This run uses the IHP SG13G2 PDK with a modified .lib file. The gates' delay, capacitance and power values were changed, so the results differ from those of the original IHP SG13G2. The other PDK files (.lef, .gds, wire RC) are unchanged.

## src/rtl/pipe_hazard_ctrl.sv

```systemverilog
// ============================================================================
// Module   : pipe_hazard_ctrl
// Brief    : Hazard/forward/stall/flush/freeze control for a 5-stage pipeline.
// Revision : 1.0
// ============================================================================
`default_nettype none

module pipe_hazard_ctrl #(
    parameter int RWIDTH   = 5,
    parameter bit FWD_EN   = 1'b1,
    parameter int LOAD_LAT = 0
) (
    input  logic              clk,
    input  logic              reset,
    input  logic              d_valid_i,
    input  logic [RWIDTH-1:0] d_rs1_i,
    input  logic [RWIDTH-1:0] d_rs2_i,
    input  logic              d_rs1_used_i,
    input  logic              d_rs2_used_i,
    input  logic [RWIDTH-1:0] d_rd_i,
    input  logic              d_regwren_i,
    input  logic              d_memren_i,
    input  logic              e_brtaken_i,
    output logic              stall_fd_o,
    output logic              flush_fd_o,
    output logic              bubble_de_o,
    output logic              freeze_o,
    output logic [1:0]        fwd_rs1_sel_o,
    output logic [1:0]        fwd_rs2_sel_o
);

    localparam logic [1:0] c_sel_rf  = 2'b00;
    localparam logic [1:0] c_sel_m   = 2'b01;
    localparam logic [1:0] c_sel_w   = 2'b10;
    localparam logic [3:0] c_lat     = LOAD_LAT[3:0];

    typedef struct packed {
        logic              valid;
        logic [RWIDTH-1:0] rd;
        logic              wr;
        logic              ld;
    } stage_t;

    typedef struct packed {
        stage_t            s;
        logic [RWIDTH-1:0] rs1;
        logic [RWIDTH-1:0] rs2;
        logic              u1;
        logic              u2;
    } ex_t;

    // W only needs enough to identify a writeback producer.
    typedef struct packed {
        logic              valid;
        logic [RWIDTH-1:0] rd;
        logic              wr;
    } wb_t;

    ex_t        e_q, e_d;
    stage_t     m_q, m_d;
    wb_t        w_q, w_d;
    logic [3:0] cnt_q, cnt_d;

    logic       w_freeze;
    logic       w_br;
    logic       w_hazard;
    logic       w_d_u1;
    logic       w_d_u2;
    logic [1:0] w_sel1;
    logic [1:0] w_sel2;

    function automatic logic f_match(input logic v, input logic wr,
                                     input logic [RWIDTH-1:0] rd,
                                     input logic [RWIDTH-1:0] src,
                                     input logic used);
        return v && wr && (rd == src) && (src != '0) && used;
    endfunction

    assign w_freeze = (cnt_q != 4'd0) && m_q.valid && m_q.ld;
    assign w_br     = e_q.s.valid && e_brtaken_i;
    assign w_d_u1   = d_valid_i && d_rs1_used_i;
    assign w_d_u2   = d_valid_i && d_rs2_used_i;

    generate
        if (FWD_EN) begin : g_fwd
            // Only a load in E cannot be covered by forwarding.
            assign w_hazard = e_q.s.ld &&
                (f_match(e_q.s.valid, e_q.s.wr, e_q.s.rd, d_rs1_i, w_d_u1) ||
                 f_match(e_q.s.valid, e_q.s.wr, e_q.s.rd, d_rs2_i, w_d_u2));

            assign w_sel1 = f_match(m_q.valid, m_q.wr, m_q.rd, e_q.rs1, e_q.u1) ? c_sel_m :
                            f_match(w_q.valid, w_q.wr, w_q.rd, e_q.rs1, e_q.u1) ? c_sel_w :
                                                                                  c_sel_rf;
            assign w_sel2 = f_match(m_q.valid, m_q.wr, m_q.rd, e_q.rs2, e_q.u2) ? c_sel_m :
                            f_match(w_q.valid, w_q.wr, w_q.rd, e_q.rs2, e_q.u2) ? c_sel_w :
                                                                                  c_sel_rf;
        end else begin : g_ilk
            // No write-through regfile: wait until the producer has left W.
            assign w_hazard =
                f_match(e_q.s.valid, e_q.s.wr, e_q.s.rd, d_rs1_i, w_d_u1) ||
                f_match(e_q.s.valid, e_q.s.wr, e_q.s.rd, d_rs2_i, w_d_u2) ||
                f_match(m_q.valid,   m_q.wr,   m_q.rd,   d_rs1_i, w_d_u1) ||
                f_match(m_q.valid,   m_q.wr,   m_q.rd,   d_rs2_i, w_d_u2) ||
                f_match(w_q.valid,   w_q.wr,   w_q.rd,   d_rs1_i, w_d_u1) ||
                f_match(w_q.valid,   w_q.wr,   w_q.rd,   d_rs2_i, w_d_u2);

            assign w_sel1 = c_sel_rf;
            assign w_sel2 = c_sel_rf;
        end
    endgenerate

    assign freeze_o      = w_freeze;
    assign flush_fd_o    = !w_freeze && w_br;
    assign bubble_de_o   = !w_freeze && (w_br || w_hazard);
    assign stall_fd_o    = !w_freeze && !w_br && w_hazard;
    assign fwd_rs1_sel_o = w_sel1;
    assign fwd_rs2_sel_o = w_sel2;

    always_comb begin
        e_d   = e_q;
        m_d   = m_q;
        w_d   = w_q;
        cnt_d = cnt_q;
        if (w_freeze) begin
            w_d   = '0;
            cnt_d = cnt_q - 4'd1;
        end else begin
            w_d.valid   = m_q.valid;
            w_d.rd      = m_q.rd;
            w_d.wr      = m_q.wr;
            m_d         = e_q.s;
            e_d.s.valid = d_valid_i && !bubble_de_o;
            e_d.s.rd    = d_rd_i;
            e_d.s.wr    = d_regwren_i;
            e_d.s.ld    = d_memren_i;
            e_d.rs1     = d_rs1_i;
            e_d.rs2     = d_rs2_i;
            e_d.u1      = e_d.s.valid && d_rs1_used_i;
            e_d.u2      = e_d.s.valid && d_rs2_used_i;
            cnt_d       = (e_q.s.valid && e_q.s.ld && (c_lat != 4'd0)) ? c_lat : 4'd0;
        end
    end

    always_ff @(posedge clk) begin
        if (reset) begin
            e_q   <= '0;
            m_q   <= '0;
            w_q   <= '0;
            cnt_q <= 4'd0;
        end else begin
            e_q   <= e_d;
            m_q   <= m_d;
            w_q   <= w_d;
            cnt_q <= cnt_d;
        end
    end

endmodule

`default_nettype wire
```

## config.mk

```make
export PLATFORM = ihp-sg13g2
export DESIGN_NAME = pipe_hazard_ctrl
export DESIGN_NICKNAME = d
export VERILOG_FILES = /design/src/rtl/pipe_hazard_ctrl.sv
export SDC_FILE = /design/constraint.sdc
export NUM_CORES = 1
export LEC_CHECK = 0
export BUFFER_PORTS_ARGS = -buffer_cell sg13g2_buf_2
export CORE_UTILIZATION = 55
export DETAILED_ROUTE_END_ITERATION = 6
export LIB_FILES = /design/modified/sg13g2_stdcell_typ_1p20V_25C.lib
export PLACE_DENSITY = 0.89
export SLEW_MARGIN = 20
export SYNTH_ARGS = -nofsm -noshare
export SYNTH_HDL_FRONTEND = slang
export SYNTH_SLANG_ARGS = --single-unit
```

## constraint.sdc

```tcl
create_clock -name clk -period 1.6 [get_ports clk]
set_clock_uncertainty 0.2 [all_clocks]
set_input_delay 0.16 -clock clk [delete_from_list [all_inputs] [get_ports clk]]
set_output_delay 0.16 -clock clk [all_outputs]
set_load 0.005 [all_outputs]
```

## ihp-sg13g2_excerpts/config.mk

```make
# From ihp-sg13g2/config.mk (excerpt)
# A value set with ?= is a default, which the design's own settings replace.
export DONT_USE_CELLS += \
sg13g2_lgcp_1 \
sg13g2_sighold \
sg13g2_slgcp_1 \
sg13g2_dfrbp_2
export CORE_MARGIN ?= 17.5
export PLACE_DENSITY ?= 0.65
export MIN_ROUTING_LAYER    ?= Metal2
export MAX_ROUTING_LAYER    ?= Metal5
```

## ihp-sg13g2_excerpts/tech.lef

```lef
# From ihp-sg13g2/lef/sg13g2_tech.lef (excerpt)
LAYER Metal2
  TYPE ROUTING ;
  DIRECTION VERTICAL ;
  PITCH 0.48 ;
  WIDTH 0.20 ;
END Metal2
LAYER Metal3
  TYPE ROUTING ;
  DIRECTION HORIZONTAL ;
  PITCH 0.42 ;
  WIDTH 0.20 ;
END Metal3
LAYER Metal4
  TYPE ROUTING ;
  DIRECTION VERTICAL ;
  PITCH 0.48 ;
  WIDTH 0.20 ;
END Metal4
LAYER Metal5
  TYPE ROUTING ;
  DIRECTION HORIZONTAL ;
  PITCH 0.42 ;
  WIDTH 0.20 ;
END Metal5
# From ihp-sg13g2/lef/sg13g2_stdcell.lef (excerpt)
SITE CoreSite
  CLASS CORE ;
  SIZE 0.48 BY 3.78 ;
END CoreSite
```

## ihp-sg13g2_excerpts/setRC.tcl

```tcl
# From ihp-sg13g2/setRC.tcl (excerpt)
# Resistance in kohm and capacitance in pF, per um of wire. Final timing uses extracted values instead.
set_layer_rc -layer Metal2 -resistance 2.53519E-03 -capacitance 1.69121E-04
set_layer_rc -layer Metal3 -resistance 1.54329E-03 -capacitance 1.82832E-04
set_layer_rc -layer Metal4 -resistance 6.31424E-04 -capacitance 1.66454E-04
set_layer_rc -layer Metal5 -resistance 6.84051E-04 -capacitance 8.57431E-05
set_wire_rc -signal -resistance 2.07259E-03 -capacitance 1.73072E-04
set_wire_rc -clock -resistance 2.48603E-03 -capacitance 1.44812E-04
```

## ihp-sg13g2_excerpts/modified/cells.lib

```liberty
/* modified .lib (not the original values) */
/* Excerpt of the modified library that the flow read. Cells: for some kinds of gate, the type with
   the most total area after synthesis (run 1). Some cells of the worst setup path after synthesis
   (run 1) are included. Delay tables are given for some arcs of that path, cut to the rows and
   columns near its slews and loads. Of an arc's conditions, only those that set its delay on the
   path are kept. Further tables are examples, with their first few index points only. Everything
   else is left out. */
/* /design/modified/sg13g2_stdcell_typ_1p20V_25C.lib (modified) */
library (sg13g2_stdcell_typ_1p20V_25C) {
  delay_model : table_lookup;
  capacitive_load_unit (1,pf);
  leakage_power_unit : "1pW";
  time_unit : "1ns";
  voltage_unit : "1V";
  nom_voltage : 1.2;
  power_lut_template (POWER_7x7ds1) {
    variable_1 : input_transition_time;
    variable_2 : total_output_net_capacitance;
  }
  lu_table_template (TIMING_DELAY_7x7ds1) {
    variable_1 : input_net_transition;
    variable_2 : total_output_net_capacitance;
  }
  power_lut_template (passive_POWER_7x1ds1) {
    variable_1 : input_transition_time;
  }
  cell (sg13g2_a21oi_1) {
    area : 9.072;
    cell_leakage_power : 182.018;
    pin (Y) {
      direction : "output";
      function : "!((A1*A2)+B1)";
      timing () {
        related_pin : "A1";
        timing_sense : negative_unate;
        timing_type : combinational;
        cell_rise (TIMING_DELAY_7x7ds1) {
          index_1 ("0.0186, 0.0966");
          index_2 ("0.001, 0.0234");
          values ( \
            "0.0394046, 0.150111", \
            "0.0610242, 0.177376" \
          );
        }
      }
    }
    pin (A1) {
      direction : "input";
      capacitance : 0.00217002;
    }
    pin (A2) {
      direction : "input";
      capacitance : 0.00219563;
    }
    pin (B1) {
      direction : "input";
      capacitance : 0.00207237;
    }
  }
  cell (sg13g2_and2_1) {
    area : 9.072;
    cell_leakage_power : 240.818;
    pin (X) {
      direction : "output";
      function : "(A*B)";
      timing () {
        related_pin : "A";
        timing_sense : positive_unate;
        timing_type : combinational;
        cell_rise (TIMING_DELAY_7x7ds1) {
          index_1 ("0.0186, 0.0966");
          index_2 ("0.001, 0.0234");
          values ( \
            "0.0616567, 0.125626", \
            "0.0915931, 0.156468" \
          );
        }
      }
    }
    pin (A) {
      direction : "input";
      capacitance : 0.00195777;
    }
    pin (B) {
      direction : "input";
      capacitance : 0.00195281;
    }
  }
  cell (sg13g2_buf_1) {
    area : 7.2576;
    cell_leakage_power : 202.983;
    pin (X) {
      direction : "output";
      function : "A";
      timing () {
        related_pin : "A";
        timing_sense : positive_unate;
        timing_type : combinational;
        cell_rise (TIMING_DELAY_7x7ds1) {
          index_1 ("0.0186, 0.0966");
          index_2 ("0.001, 0.0234");
          values ( \
            "0.0387667, 0.0899457", \
            "0.06472, 0.116398" \
          );
        }
      }
    }
    pin (A) {
      direction : "input";
      capacitance : 0.00153911;
    }
  }
  cell (sg13g2_dfrbpq_1) {
    area : 48.9888;
    cell_leakage_power : 561.568;
    pin (Q) {
      direction : "output";
      function : "IQ";
      timing () {
        related_pin : "CLK";
        timing_sense : non_unate;
        timing_type : rising_edge;
        cell_rise (TIMING_DELAY_7x7ds1) {
          index_1 ("0.0186, 0.0966, 0.174");
          index_2 ("0.001, 0.0234, 0.039");
          values ( \
            "0.129739, 0.183891, 0.219844", \
            "0.160923, 0.215553, 0.251601", \
            "0.182228, 0.236757, 0.272797" \
          );
        }
      }
    }
    pin (CLK) {
      direction : "input";
      capacitance : 0.00188338;
      internal_power () {
        rise_power (passive_POWER_7x1ds1) {
          index_1 ("0.0186, 0.0966, 0.174");
          values ( \
            "0.013698, 0.013219, 0.0132518" \
          );
        }
      }
    }
    pin (D) {
      direction : "input";
      capacitance : 0.000965342;
    }
    pin (RESET_B) {
      direction : "input";
      capacitance : 0.00345893;
    }
    ff (IQ,IQN) {
      clear : "RESET_B'";
      clocked_on : "CLK";
      next_state : "D";
    }
  }
  cell (sg13g2_inv_8) {
    area : 18.144;
    cell_leakage_power : 634.792;
    pin (Y) {
      direction : "output";
      function : "!(A)";
      timing () {
        related_pin : "A";
        timing_sense : negative_unate;
        timing_type : combinational;
        cell_rise (TIMING_DELAY_7x7ds1) {
          index_1 ("0.0186, 0.0966, 0.174");
          index_2 ("0.001, 0.1872");
          values ( \
            "0.0148618, 0.0770114", \
            "0.0273451, 0.115584", \
            "0.033309, 0.146203" \
          );
        }
      }
    }
    pin (A) {
      direction : "input";
      capacitance : 0.0222262;
    }
  }
  cell (sg13g2_nand2_1) {
    area : 7.2576;
    cell_leakage_power : 153.554;
    pin (Y) {
      direction : "output";
      function : "!(A*B)";
      internal_power () {
        related_pin : "B";
        rise_power (POWER_7x7ds1) {
          index_1 ("0.0186, 0.0966, 0.174");
          index_2 ("0.001, 0.0234");
          values ( \
            "0.0022826, 0.00245524", \
            "0.00210409, 0.00229595", \
            "0.00224022, 0.00222379" \
          );
        }
      }
    }
    pin (A) {
      direction : "input";
      capacitance : 0.00199129;
    }
    pin (B) {
      direction : "input";
      capacitance : 0.0020549;
    }
  }
  cell (sg13g2_nand4_1) {
    area : 10.8864;
    pin (Y) {
      direction : "output";
      function : "!(A*B*C*D)";
      timing () {
        related_pin : "D";
        timing_sense : negative_unate;
        timing_type : combinational;
        cell_fall (TIMING_DELAY_7x7ds1) {
          index_1 ("0.0186, 0.0966");
          index_2 ("0.001, 0.0234");
          values ( \
            "0.111161, 0.349593", \
            "0.145784, 0.38858" \
          );
        }
      }
    }
    pin (A) {
      direction : "input";
      capacitance : 0.00198101;
    }
    pin (B) {
      direction : "input";
      capacitance : 0.00207713;
    }
    pin (C) {
      direction : "input";
      capacitance : 0.00209006;
    }
    pin (D) {
      direction : "input";
      capacitance : 0.00206954;
    }
  }
  cell (sg13g2_nor3_1) {
    area : 9.072;
    pin (Y) {
      direction : "output";
      function : "!(A+B+C)";
      timing () {
        related_pin : "B";
        timing_sense : negative_unate;
        timing_type : combinational;
        cell_fall (TIMING_DELAY_7x7ds1) {
          index_1 ("0.174, 0.3294");
          index_2 ("0.001, 0.0234");
          values ( \
            "0.0828078, 0.184098", \
            "0.107271, 0.245756" \
          );
        }
      }
    }
    pin (A) {
      direction : "input";
      capacitance : 0.00283032;
    }
    pin (B) {
      direction : "input";
      capacitance : 0.00284092;
    }
    pin (C) {
      direction : "input";
      capacitance : 0.00272483;
    }
  }
  cell (sg13g2_nor4_1) {
    area : 10.8864;
    cell_leakage_power : 132.683;
    pin (Y) {
      direction : "output";
      function : "!(A+B+C+D)";
      timing () {
        related_pin : "B";
        timing_sense : negative_unate;
        timing_type : combinational;
        cell_rise (TIMING_DELAY_7x7ds1) {
          index_1 ("0.0966, 0.174");
          index_2 ("0.001, 0.0234");
          values ( \
            "0.157801, 0.468764", \
            "0.177242, 0.493129" \
          );
        }
      }
    }
    pin (A) {
      direction : "input";
      capacitance : 0.00280754;
    }
    pin (B) {
      direction : "input";
      capacitance : 0.00282282;
    }
    pin (C) {
      direction : "input";
      capacitance : 0.00279399;
    }
    pin (D) {
      direction : "input";
      capacitance : 0.00266263;
    }
  }
  cell (sg13g2_o21ai_1) {
    area : 9.072;
    cell_leakage_power : 110.177;
    pin (Y) {
      direction : "output";
      function : "!((A1+A2)*B1)";
      timing () {
        related_pin : "A1";
        timing_sense : negative_unate;
        timing_type : combinational;
        cell_rise (TIMING_DELAY_7x7ds1) {
          index_1 ("0.0186, 0.0966, 0.174");
          index_2 ("0.001, 0.0234");
          values ( \
            "0.0594889, 0.199028", \
            "0.08486, 0.227868", \
            "0.101357, 0.252551" \
          );
        }
      }
    }
    pin (A1) {
      direction : "input";
      capacitance : 0.00246123;
    }
    pin (A2) {
      direction : "input";
      capacitance : 0.00243864;
    }
    pin (B1) {
      direction : "input";
      capacitance : 0.00234303;
    }
  }
  cell (sg13g2_or2_1) {
    area : 9.072;
    cell_leakage_power : 174.64;
    pin (X) {
      direction : "output";
      function : "(A+B)";
      timing () {
        related_pin : "A";
        timing_sense : positive_unate;
        timing_type : combinational;
        cell_rise (TIMING_DELAY_7x7ds1) {
          index_1 ("0.0186, 0.0966, 0.174");
          index_2 ("0.001, 0.0234, 0.039");
          values ( \
            "0.043966, 0.095426, 0.129304", \
            "0.0729537, 0.124822, 0.158741", \
            "0.0916477, 0.144194, 0.178081" \
          );
        }
      }
    }
    pin (A) {
      direction : "input";
      capacitance : 0.00209844;
    }
    pin (B) {
      direction : "input";
      capacitance : 0.00195255;
    }
  }
  cell (sg13g2_tiehi) {
    area : 7.2576;
    cell_leakage_power : 83.6152;
    pin (L_HI) {
      direction : "output";
      function : "1";
    }
  }
  cell (sg13g2_xnor2_1) {
    area : 14.5152;
    pin (Y) {
      direction : "output";
      function : "!(A^B)";
      timing () {
        related_pin : "A";
        timing_sense : positive_unate;
        timing_type : combinational;
        when : "B";
        cell_rise (TIMING_DELAY_7x7ds1) {
          index_1 ("0.0186, 0.0966, 0.174");
          index_2 ("0.001, 0.0234");
          values ( \
            "0.0831343, 0.160629", \
            "0.118457, 0.197075", \
            "0.14262, 0.222504" \
          );
        }
      }
    }
    pin (A) {
      direction : "input";
      capacitance : 0.00505961;
    }
    pin (B) {
      direction : "input";
      capacitance : 0.00457948;
    }
  }
  cell (sg13g2_xor2_1) {
    area : 14.5152;
    cell_leakage_power : 286.466;
    pin (X) {
      direction : "output";
      function : "(A^B)";
      internal_power () {
        related_pin : "B";
        rise_power (POWER_7x7ds1) {
          index_1 ("0.0186, 0.0966, 0.174");
          index_2 ("0.001, 0.0234, 0.039");
          values ( \
            "0.00853478, 0.00803189, 0.0077719", \
            "0.00769779, 0.00763111, 0.00746313", \
            "0.00751085, 0.00753628, 0.007413" \
          );
        }
      }
    }
    pin (A) {
      direction : "input";
      capacitance : 0.00517074;
    }
    pin (B) {
      direction : "input";
      capacitance : 0.00462205;
    }
  }
}
```

Results with the modified .lib:
Use of the excerpt's cells after synthesis (run 1)
Cells by type
  dfrbpq_1: number 39, area 1910.6 µm²
  nand2_1: number 54, area 391.9 µm²
  xor2_1: number 17, area 246.8 µm²
  a21oi_1: number 26, area 235.9 µm²
  xnor2_1: number 12, area 174.2 µm²
  nand4_1: number 9, area 98.0 µm²
  nor4_1: number 7, area 76.2 µm²
  and2_1: number 8, area 72.6 µm²
  nor3_1: number 8, area 72.6 µm²
  o21ai_1: number 8, area 72.6 µm²
  buf_1: number 9, area 65.3 µm²
  or2_1: number 4, area 36.3 µm²
  inv_8: number 1, area 18.1 µm²
  tiehi: number 1, area 7.3 µm²
  other types (9): number 13, area 143.3 µm²
  total: number 216, area 3621.5 µm²

Cell delays on the worst setup path before layout (run 1)
Ideal clock, no wire load.
Start of the path
  path type: flip-flop to output port
  launch clock arrival: 0.0000 ns
Arcs
  dfrbpq_1: arc CLK -> Q, transitions rise -> rise, input slew 0.0000 ns, fanout 4, load capacitance 0.0144 pF, arc delay 0.1545 ns
  xnor2_1: arc A -> Y, transitions rise -> rise, input slew 0.0568 ns, fanout 1, load capacitance 0.0022 pF, arc delay 0.1044 ns
  nand4_1: arc D -> Y, transitions rise -> fall, input slew 0.0616 ns, fanout 1, load capacitance 0.0028 pF, arc delay 0.1500 ns
  nor4_1: arc B -> Y, transitions fall -> rise, input slew 0.1017 ns, fanout 2, load capacitance 0.0078 pF, arc delay 0.2540 ns
  nor3_1: arc B -> Y, transitions rise -> fall, input slew 0.2250 ns, fanout 1, load capacitance 0.0050 pF, arc delay 0.1111 ns
At the end point
  arrival time: 0.7740 ns
  data required time: 1.2400 ns
  setup slack: 0.4660 ns

Results with the modified .lib:
==> results of run 1 <==
## metrics by stage
| step | setup slack (ps) | instances | power (uW) | utilization | cell area [um2] |
|---|---|---|---|---|---|
| final | 44.4 | 319 | 2420 | 0.732 | 4690 |
| after global routing | -29.8 | 319 | 2490 | 0.732 | 4690 |
| after CTS | 19.2 | 317 | 2420 | 0.726 | 4650 |
| after detailed placement | 255 | 286 | 1850 | 0.651 | 4170 |
| after global placement | 260 | 286 | 1840 | 0.651 | 4170 |
| after floorplan | 466 | 254 | 1790 | - | 3900 |
## power by group
| part | internal, uW | switching (uW) | total [uW] |
|---|---|---|---|
| Sequential | 1690 | 25.0 | 1710 |
| Combinational | 125 | 56.7 | 182 |
| Clock | 365 | 164 | 530 |
## cell type report
type                            instances  area, um2  share of cell area
Clock buffer                           10        140              0.0298
Inverter                                4       34.5             0.00735
Multi-Input combinational cell        162       1600               0.342
Sequential cell                        39       1910               0.408
Tie cell                               39        283              0.0604
Timing Repair Buffer                   65        717               0.153
## registers in the layout (all words and copies together) (netlist names)
name,cells
w_q,7
cnt_q,4
m_q,8
e_q,20
## cells in the final DEF (no fill, tap or decap), drive strengths merged, types with 8 or more instances in the layout
cell type	count
dfrbpq	39
o21ai	8
nor3	8
and2	8
tiehi	39
dlygate4sd3	21
xnor2	12
a21oi	26
nor4	8
buf	54
nand2	54
nand4	9
xor2	17
## logic make-up (layout without fill, tap and decap cells)
kind of cell           after synthesis  count (layout)  share of synthesized area
XOR/XNOR                            29              29                      0.116
AND/OR/NAND/NOR                     99              99                      0.235
buffers and inverters               14              79                     0.0341
flip-flops                          39              39                      0.528
other                                1              39                    0.00200
AO/OA/AOI/OAI                       34              34                     0.0852
## worst max-delay path, cell delays in order
cell and delay [ps]:
dlygate4sd3_1 280, buf_2 60, xor2_1 120, nor3_2 100, nand4_1 200, a21oi_2 120
and2_1 100, buf_2 60
## final timing paths
check | to | slack [ps]
max | stall_fd_o | 40
min | w_q[6] | 30
max reg2reg | e_q[0] | 160
min reg2reg | w_q[6] | 30
## timing repair
action                                 CTS  global route
gates resized for setup                  0             3
setup buffers                            0             2
endpoints found under the hold margin   24             0
setup endpoints to repair                0             4
hold buffers                            21             0
## layer usage
metal	track usage	vias to the layer above
Metal5	0	-
Metal4	0	0
Metal3	0.101	44
Metal2	0.224	826
Metal1	-	928
==> flow_metrics.env, run 1 <==
export IMPL_place_gp_congestion=0.497
export IMPL_synth_common_cells="54 x nand2_1, 39 x dfrbpq_1, 26 x a21oi_1, 17 x xor2_1, 12 x xnor2_1"
export IMPL_finalSetupTns_ps=0
export IMPL_worst_pin_slew_ps=231
export IMPL_relSlewSlack=0.908
export IMPL_synth_top_cell_area_share=0.528
export IMPL_die_h_um=116
export IMPL_synth_most_common_cell="nand2_1"
export IMPL_p_leak_uw=0.204
export IMPL_antenna_found_initial=0
export IMPL_highest_layer="Metal4"
export IMPL_clk_latency_ps=150
export IMPL_slew_viol_final=0
export IMPL_path_clk_slew_ps=30
export IMPL_gr_total_overflow=0
export IMPL_drive_gt1_frac=0.144
export IMPL_io_buffers=30
export IMPL_drt_antenna_violating_nets=0
export IMPL_root_buffer="buf_4"
export IMPL_first_pass_iters=4
export IMPL_drv_fanout=0
export IMPL_syn_area_um2=3620
export IMPL_status="finished clean"
export IMPL_hold_class="reg2reg"
export IMPL_r2r_start="cnt_q[0]"
export IMPL_peakVddDrop_mv=4.46
export IMPL_htree_levels=3
export IMPL_fmax_ghz=0.643
export IMPL_reg2reg_depth=7
export IMPL_die_area_um2=13500
export IMPL_drc=0
export IMPL_hold_depth=1
export IMPL_wl_metal2_um=4140
export IMPL_track_usage=0.0771
export IMPL_initial_core_util=0.566
export IMPL_ys_warn_count=1
export IMPL_drt_iter0_markers=129
export IMPL_cp_max_fo=5
export IMPL_ys_seq_elements=39
export IMPL_synth_distinct_cells=23
export IMPL_ys_flop_type="dfrbpq_1"
export IMPL_grt_max_degree=9
export IMPL_final_period_utilization=0.972
export IMPL_setup_viol=0
export IMPL_route_metal3_wl_um=2750
export IMPL_required_ps=1240
export IMPL_core_um2=6400
export IMPL_grt_pass1_wl_um=11600
export IMPL_wl_metal4_um=219
export IMPL_start_kind="primary input"
export IMPL_numCtsBuffers=9
export IMPL_hold_slack_ps=32.9
export IMPL_period_needed_ps=1560
export IMPL_fp_dieW_um=116
export IMPL_vias=1798
export IMPL_cts_sinks=39
export IMPL_crit_start="d_rs1_i[4]"
export IMPL_wl_per_cell_um=22.3
export IMPL_synth_top_area_cell="dfrbpq_1"
export IMPL_synthTopCellsByArea="dfrbpq_1 53%, nand2_1 11%, xor2_1 6.8%"
export IMPL_worstHoldStart="m_q[7]"
export IMPL_drt_total_wl_um=7100
export IMPL_report_final_hold_viol_count=0
export IMPL_ios=31
export IMPL_nWellTaps=0
export IMPL_power_density_nw_per_um2=517
export IMPL_maxCapViolCount=0
export IMPL_clockBufferDepth=2
export IMPL_worstPathArrival_ps=1200
export IMPL_synth_cells=216
export IMPL_cts_tree="done"
export IMPL_rows=21
export IMPL_vias_per_cell=5.64
export IMPL_area_delta_synth_final_pct=29.5
export IMPL_synth_area_per_cell_um2=16.8
export IMPL_grt_pass1_vias=1850
export IMPL_diodes=0
export IMPL_dp_hpwl_um=4850
export IMPL_critPathCaptureType="output pin"
export IMPL_critPathKind="in2out"
export IMPL_fillCellCount=266
export IMPL_synth_seq_area_share=0.528
export IMPL_fin_nets=343
(Power assumes the default switching activity.)
==> run 2: changes to the inputs <==
--- a/config.mk
+++ b/config.mk
@@ -10,6 +10,7 @@
 export DETAILED_ROUTE_END_ITERATION = 6
 export LIB_FILES = /design/modified/sg13g2_stdcell_typ_1p20V_25C.lib
 export PLACE_DENSITY = 0.89
+export REMOVE_ABC_BUFFERS = 1
 export SLEW_MARGIN = 20
 export SYNTH_ARGS = -nofsm -noshare
 export SYNTH_HDL_FRONTEND = slang
Results with the modified .lib:
==> run 2 against run 1 <==
Worst setup slack improved by 32 ps; routed wire length increased by 1.7%; combinational power about the same; non-clock buffer count increased by 15; power increased by 0.23%; worst hold slack got worse by 9.2 ps; global-route usage decreased by 0.075 points; clock power increased by 0.8%; final area increased by 2.2%; utilization increased by 1.6 points; die area unchanged; critical path type is now reg2reg; critical endpoint is now e_q[11]; highest routed layer unchanged.
==> flow_metrics.env, run 2 (synthesized netlist as in run 1, its figures left out) <==
export IMPL_nWellTaps=0
export IMPL_fillCellCount=277
export IMPL_gr_total_overflow=0
export IMPL_drc=0
export IMPL_fmax_ghz=0.656
export IMPL_start_kind="flop"
export IMPL_antenna_found_initial=0
export IMPL_vias_per_cell=5.54
export IMPL_area_delta_synth_final_pct=32.4
export IMPL_multi_input_area_um2=1600
export IMPL_critPathCaptureType="flop"
export IMPL_comb_power_share=0.075
export IMPL_numCtsBuffers=9
export IMPL_drt_iter0_markers=73
export IMPL_largest_register="e_q"
export IMPL_place_gp_congestion=0.491
export IMPL_reg_largest_list="e_q: 20 flops, m_q: 8 flops, w_q: 7 flops"
export IMPL_setup_viol=0
export IMPL_grt_max_degree=9
export IMPL_cp_slowest_cell="nor4_2"
export IMPL_dp_hpwl_um=5110
export IMPL_swShare=0.103
export IMPL_p_int_uw=2180
export IMPL_cpMostUsedCell="buf_1"
export IMPL_cts_sinks=39
export IMPL_most_common_layout_cells="53 x nand2_1, 39 x tiehi, 38 x dfrbpq_1"
export IMPL_path_clk_slew_ps=30
export IMPL_io_buffers=30
export IMPL_reg2reg_depth=16
export IMPL_report_final_hold_viol_count=0
export IMPL_final_period_utilization=0.953
export IMPL_root_buffer="buf_4"
export IMPL_track_usage=0.0763
export IMPL_drv_fanout=0
export IMPL_relSlewSlack=0.903
export IMPL_largest_register_ffs=20
export IMPL_clockBufferDepth=2
export IMPL_required_ps=1450
export IMPL_core_um2=6400
export IMPL_peakVddDrop_mv=2.65
export IMPL_die_h_um=116
export IMPL_die_area_um2=13500
export IMPL_cp_max_fo=5
export IMPL_instances_no_fill=334
export IMPL_crit_chain="nor4_2, or2_2, buf_1, buf_1, buf_1, buf_1, buf_1, buf_1, buf_1, buf_1, buf_1, buf_1, buf_1, buf_1, nand2_1, a21oi_1"
export IMPL_initial_core_util=0.566
export IMPL_htree_levels=3
export IMPL_fp_dieW_um=116
export IMPL_rows=21
export IMPL_worst_pin_slew_ps=243
export IMPL_critPathKind="reg2reg"
export IMPL_layout_commonest_cell="nand2_1"
export IMPL_pwr_share_seq=0.705
export IMPL_status="finished clean"
export IMPL_power_density_nw_per_um2=506
export IMPL_hold_class="in2reg"
export IMPL_worstPathArrival_ps=1370
export IMPL_vias=1849
export IMPL_drt_antenna_violating_nets=0
export IMPL_first_pass_iters=4
export IMPL_grt_pass1_wl_um=11500
export IMPL_wl_per_cell_um=21.6
export IMPL_p_switching_uw=250
export IMPL_drt_total_wl_um=7230
export IMPL_finalSetupTns_ps=0
export IMPL_clk_latency_ps=150
export IMPL_clkPwrFrac=0.220
export IMPL_slew_viol_final=0
export IMPL_p_leak_uw=0.192
export IMPL_fin_nets=358
export IMPL_maxCapViolCount=0
export IMPL_cts_tree="done"
export IMPL_dp_cells=287
export IMPL_slowest_delay_ps=170
export IMPL_grt_pass1_vias=1844
export IMPL_hold_depth=3
export IMPL_seq_area_um2=1910
export IMPL_diodes=0
export IMPL_period_needed_ps=1520
export IMPL_ios=31
export IMPL_drive_gt1_frac=0.144
==> run 2: cell types whose count changed in the layout (fill, tap and decap cells not counted), sizes merged <==
cell,previous run,this run
buf,54,69
==> run 2: final cells by class <==
type                    instances  share of cell area
repair buffers                 80               0.172
inverters                       4             0.00719
clock buffers                  10              0.0291
multi-input cells             162               0.333
flip-flops and latches         39               0.399
tie cells                      39              0.0590
==> run 2: worst paths after layout <==
kind,from,end,slack (ps)
setup reg to reg,cnt_q[2],e_q[11],80
hold reg to reg,m_q[7],w_q[6],40
setup / recovery,cnt_q[2],e_q[11],80
hold / removal,d_rs2_i[0],e_q[2],20
==> run 2: power groups by stage <==
stage / sequential [uW] / combinational [uW] / clock (uW)
floorplan: 1710 / 72.9 / 0
global placement: 1720 / 121 / 0
detailed placement: 1720 / 125 / 0
CTS: 1710 / 174 / 546
global route: 1710 / 198 / 586
finish: 1710 / 182 / 534
==> run 2: per-stage QoR <==
step           total power, uW  hold slack [ps]  area (um2)  utilization  worst slack, ps
3_3_place_gp              1840             27.5        4170        0.652              289
3_5_place_dp              1850             30.8        4170        0.652              224
2_1_floorplan             1790             2.45        3810            -              275
5_1_grt                   2500             17.3        4790        0.749            -42.3
6_report                  2430             23.7        4790        0.749             75.9
4_1_cts                   2430             11.3        4660        0.728             22.7
==> run 2: what timing repair did <==
action	CTS	global route
setup buffers	0	16
endpoints found under the hold margin	19	0
gates resized for setup	0	5
hold buffers	21	0
setup endpoints to repair	0	3
==> run 2: routing by layer <==
layer | vias to the layer above | global-route usage | wire length, um
Metal5 | - | 0 | 0
Metal4 | 0 | 0.00351 | 406
Metal3 | 67 | 0.104 | 2870
Metal2 | 828 | 0.214 | 3950
Metal1 | 954 | - | -
==> run 2: worst max-delay path: cells and delay by family, from the launching register on <==
kind,cells,cell delay [ps]
AO/OA/AOI/OAI,1,60
buffers and inverters,12,620
AND/OR/NAND/NOR,3,390
flip-flops,1,160
==> run 3: changes to the inputs <==
--- a/config.mk
+++ b/config.mk
@@ -6,11 +6,11 @@
 export NUM_CORES = 1
 export LEC_CHECK = 0
 export BUFFER_PORTS_ARGS = -buffer_cell sg13g2_buf_2
+export CORE_ASPECT_RATIO = 0.6
 export CORE_UTILIZATION = 55
 export DETAILED_ROUTE_END_ITERATION = 6
 export LIB_FILES = /design/modified/sg13g2_stdcell_typ_1p20V_25C.lib
 export PLACE_DENSITY = 0.89
-export REMOVE_ABC_BUFFERS = 1
 export SLEW_MARGIN = 20
 export SYNTH_ARGS = -nofsm -noshare
 export SYNTH_HDL_FRONTEND = slang
Results with the modified .lib:
==> run 3 against run 2 <==
Global-route usage up 0.64 points; critical path depth down 9; combinational power about the same; die area up 1.4%; clock-buffer cell count unchanged; worst hold slack better by 19 ps; non-clock buffer count down 16; via count down 2.3%; largest power group unchanged.
==> flow_metrics.env, run 3 (synthesized netlist as in run 1, its figures left out) <==
export IMPL_numCtsBuffers=9
export IMPL_finalSetupTns_ps=0
export IMPL_hold_class="reg2reg"
export IMPL_cp_slowest_cell="dlygate4sd3_1"
export IMPL_pwr_share_seq=0.703
export IMPL_final_util=0.744
export IMPL_cts_sinks=39
export IMPL_busiest_layer="Metal2"
export IMPL_antenna_found_initial=0
export IMPL_nWellTaps=0
export IMPL_clk_latency_ps=160
export IMPL_p_int_uw=2180
export IMPL_report_final_hold_viol_count=0
export IMPL_vias=1806
export IMPL_dp_cells=287
export IMPL_rows=16
export IMPL_most_common_layout_cells="54 x nand2_1, 39 x dfrbpq_1, 39 x tiehi"
export IMPL_wl_per_cell_um=23.6
export IMPL_io_buffers=30
export IMPL_drive_gt1_frac=0.145
export IMPL_fin_nets=342
export IMPL_clkPwrFrac=0.221
export IMPL_worst_pin_slew_ps=213
export IMPL_critPathCaptureType="output pin"
export IMPL_relSlewSlack=0.915
export IMPL_diodes=0
export IMPL_final_period_utilization=0.945
export IMPL_dp_hpwl_um=5430
export IMPL_period_needed_ps=1510
export IMPL_drv_fanout=0
export IMPL_die_h_um=97.9
export IMPL_instances_no_fill=318
export IMPL_fmax_ghz=0.662
export IMPL_area_delta_synth_final_pct=29.4
export IMPL_start_kind="primary input"
export IMPL_use_metal2=0.222
export IMPL_fillCellCount=280
export IMPL_cp_max_fo=5
export IMPL_place_gp_congestion=0.509
export IMPL_clockBufferDepth=2
export IMPL_metal3_usage=0.122
export IMPL_grt_pass1_vias=1889
export IMPL_rsz0062_at_grt="false"
export IMPL_ios=31
export IMPL_cpMostUsedCell="buf_2"
export IMPL_cp_num_buf_inv=3
export IMPL_grt_pass1_wl_um=12300
export IMPL_required_ps=1240
export IMPL_reg_largest_list="e_q: 20 flops, m_q: 8 flops, w_q: 7 flops"
export IMPL_slowest_delay_ps=270
export IMPL_layout_commonest_cell="nand2_1"
export IMPL_grt_max_degree=9
export IMPL_status="finished clean"
export IMPL_gr_total_overflow=0
export IMPL_fp_dieW_um=140
export IMPL_drc=0
export IMPL_die_area_um2=13700
export IMPL_largest_register="e_q"
export IMPL_crit_chain="dlygate4sd3_1, buf_2, nand4_1, nand2b_1, a21oi_2, and2_1, buf_2"
export IMPL_p_switching_uw=257
export IMPL_track_usage=0.0827
export IMPL_drt_iter0_markers=117
export IMPL_hold_slack_ps=42.8
export IMPL_swShare=0.106
export IMPL_dp_slack_ps=237
export IMPL_initial_core_util=0.575
export IMPL_cts_tree="done"
export IMPL_worst_path_dominant_cell_family="simple AND/OR/NAND/NOR gates"
export IMPL_cts_setup_buffers=0
export IMPL_largest_register_ffs=20
export IMPL_drt_total_wl_um=7500
export IMPL_peakVddDrop_mv=5.71
export IMPL_p_leak_uw=0.190
export IMPL_path_clk_slew_ps=30
export IMPL_first_pass_iters=4
export IMPL_comb_power_share=0.075
export IMPL_vias_per_cell=5.68
export IMPL_htree_levels=3
export IMPL_root_buffer="buf_4"
export IMPL_worstPathArrival_ps=1150
export IMPL_use_metal4=0.00213
export IMPL_core_um2=6300
export IMPL_drt_antenna_violating_nets=0
export IMPL_final_setup_worst_slack_ps=88.5
export IMPL_power_density_nw_per_um2=520
export IMPL_slew_viol_final=0
export IMPL_critPathKind="in2out"
export IMPL_maxCapViolCount=0
export IMPL_setup_viol=0
==> run 3: cell count changes in the layout (fill, tap and decap cells not counted) <==
cell | previous run | this run
nor4_2 | 1 | 3
nand2_2 | 1 | 0
dfrbpq_2 | 1 | 0
nor3_2 | 1 | 0
dfrbpq_1 | 38 | 39
or2_2 | 1 | 0
nor4_1 | 7 | 5
or2_1 | 3 | 4
nand2_1 | 53 | 54
nor3_1 | 7 | 8
buf_1 | 29 | 13
==> run 3: path summary, 6_finish.rpt <==
path	startpoint	depth (start not counted)	to	slack, ps
setup / recovery	d_valid_i	7	stall_fd_o	90
hold / removal	m_q[7]	1	w_q[6]	40
setup reg to reg	cnt_q[0]	6	e_q[13]	310
hold reg to reg	m_q[7]	1	w_q[6]	40
==> run 3: layout make-up <==
cell class | instances | area [um2] | area share
clock buffer | 10 | 140 | 0.0298
inverter | 4 | 34.5 | 0.00736
multi-input combinational | 162 | 1610 | 0.343
timing repair buffer | 64 | 709 | 0.151
tie | 39 | 283 | 0.0604
sequential | 39 | 1910 | 0.408
==> run 3: repair_timing <==
item	in CTS	in global routing
hold buffers	21	0
hold endpoints to repair	22	0
endpoints found under the setup margin	0	3
resized for setup	0	3
==> run 3: power groups by stage <==
| stage | combinational [uW] | clock (uW) | sequential (uW) |
|---|---|---|---|
| 2_1_floorplan | 78.6 | 0 | 1710 |
| 6_report | 183 | 538 | 1710 |
| 5_1_grt | 197 | 592 | 1710 |
| 3_5_place_dp | 126 | 0 | 1720 |
| 3_3_place_gp | 122 | 0 | 1720 |
| 4_1_cts | 176 | 549 | 1710 |
==> run 3: layer usage <==
layer	wire, um	part of all wire
Metal5	0	0
Metal3	3320	0.44
Metal4	380	0.051
Metal2	3790	0.51
==> run 3: worst reg2reg max path, stage by stage, from the launching register on <==
cell,delay [ps]
dfrbpq_1,180
nor4_2,160
or2_1,150
buf_1,140
buf_1,120
nand2_1,130
a21oi_1,100
==> run 3: metrics by stage <==
step	instance area, um2	total power [uW]
after floorplan	3900	1790
after global placement	4170	1840
after detailed placement	4170	1850
after CTS	4660	2440
after global routing	4680	2500
final	4680	2430
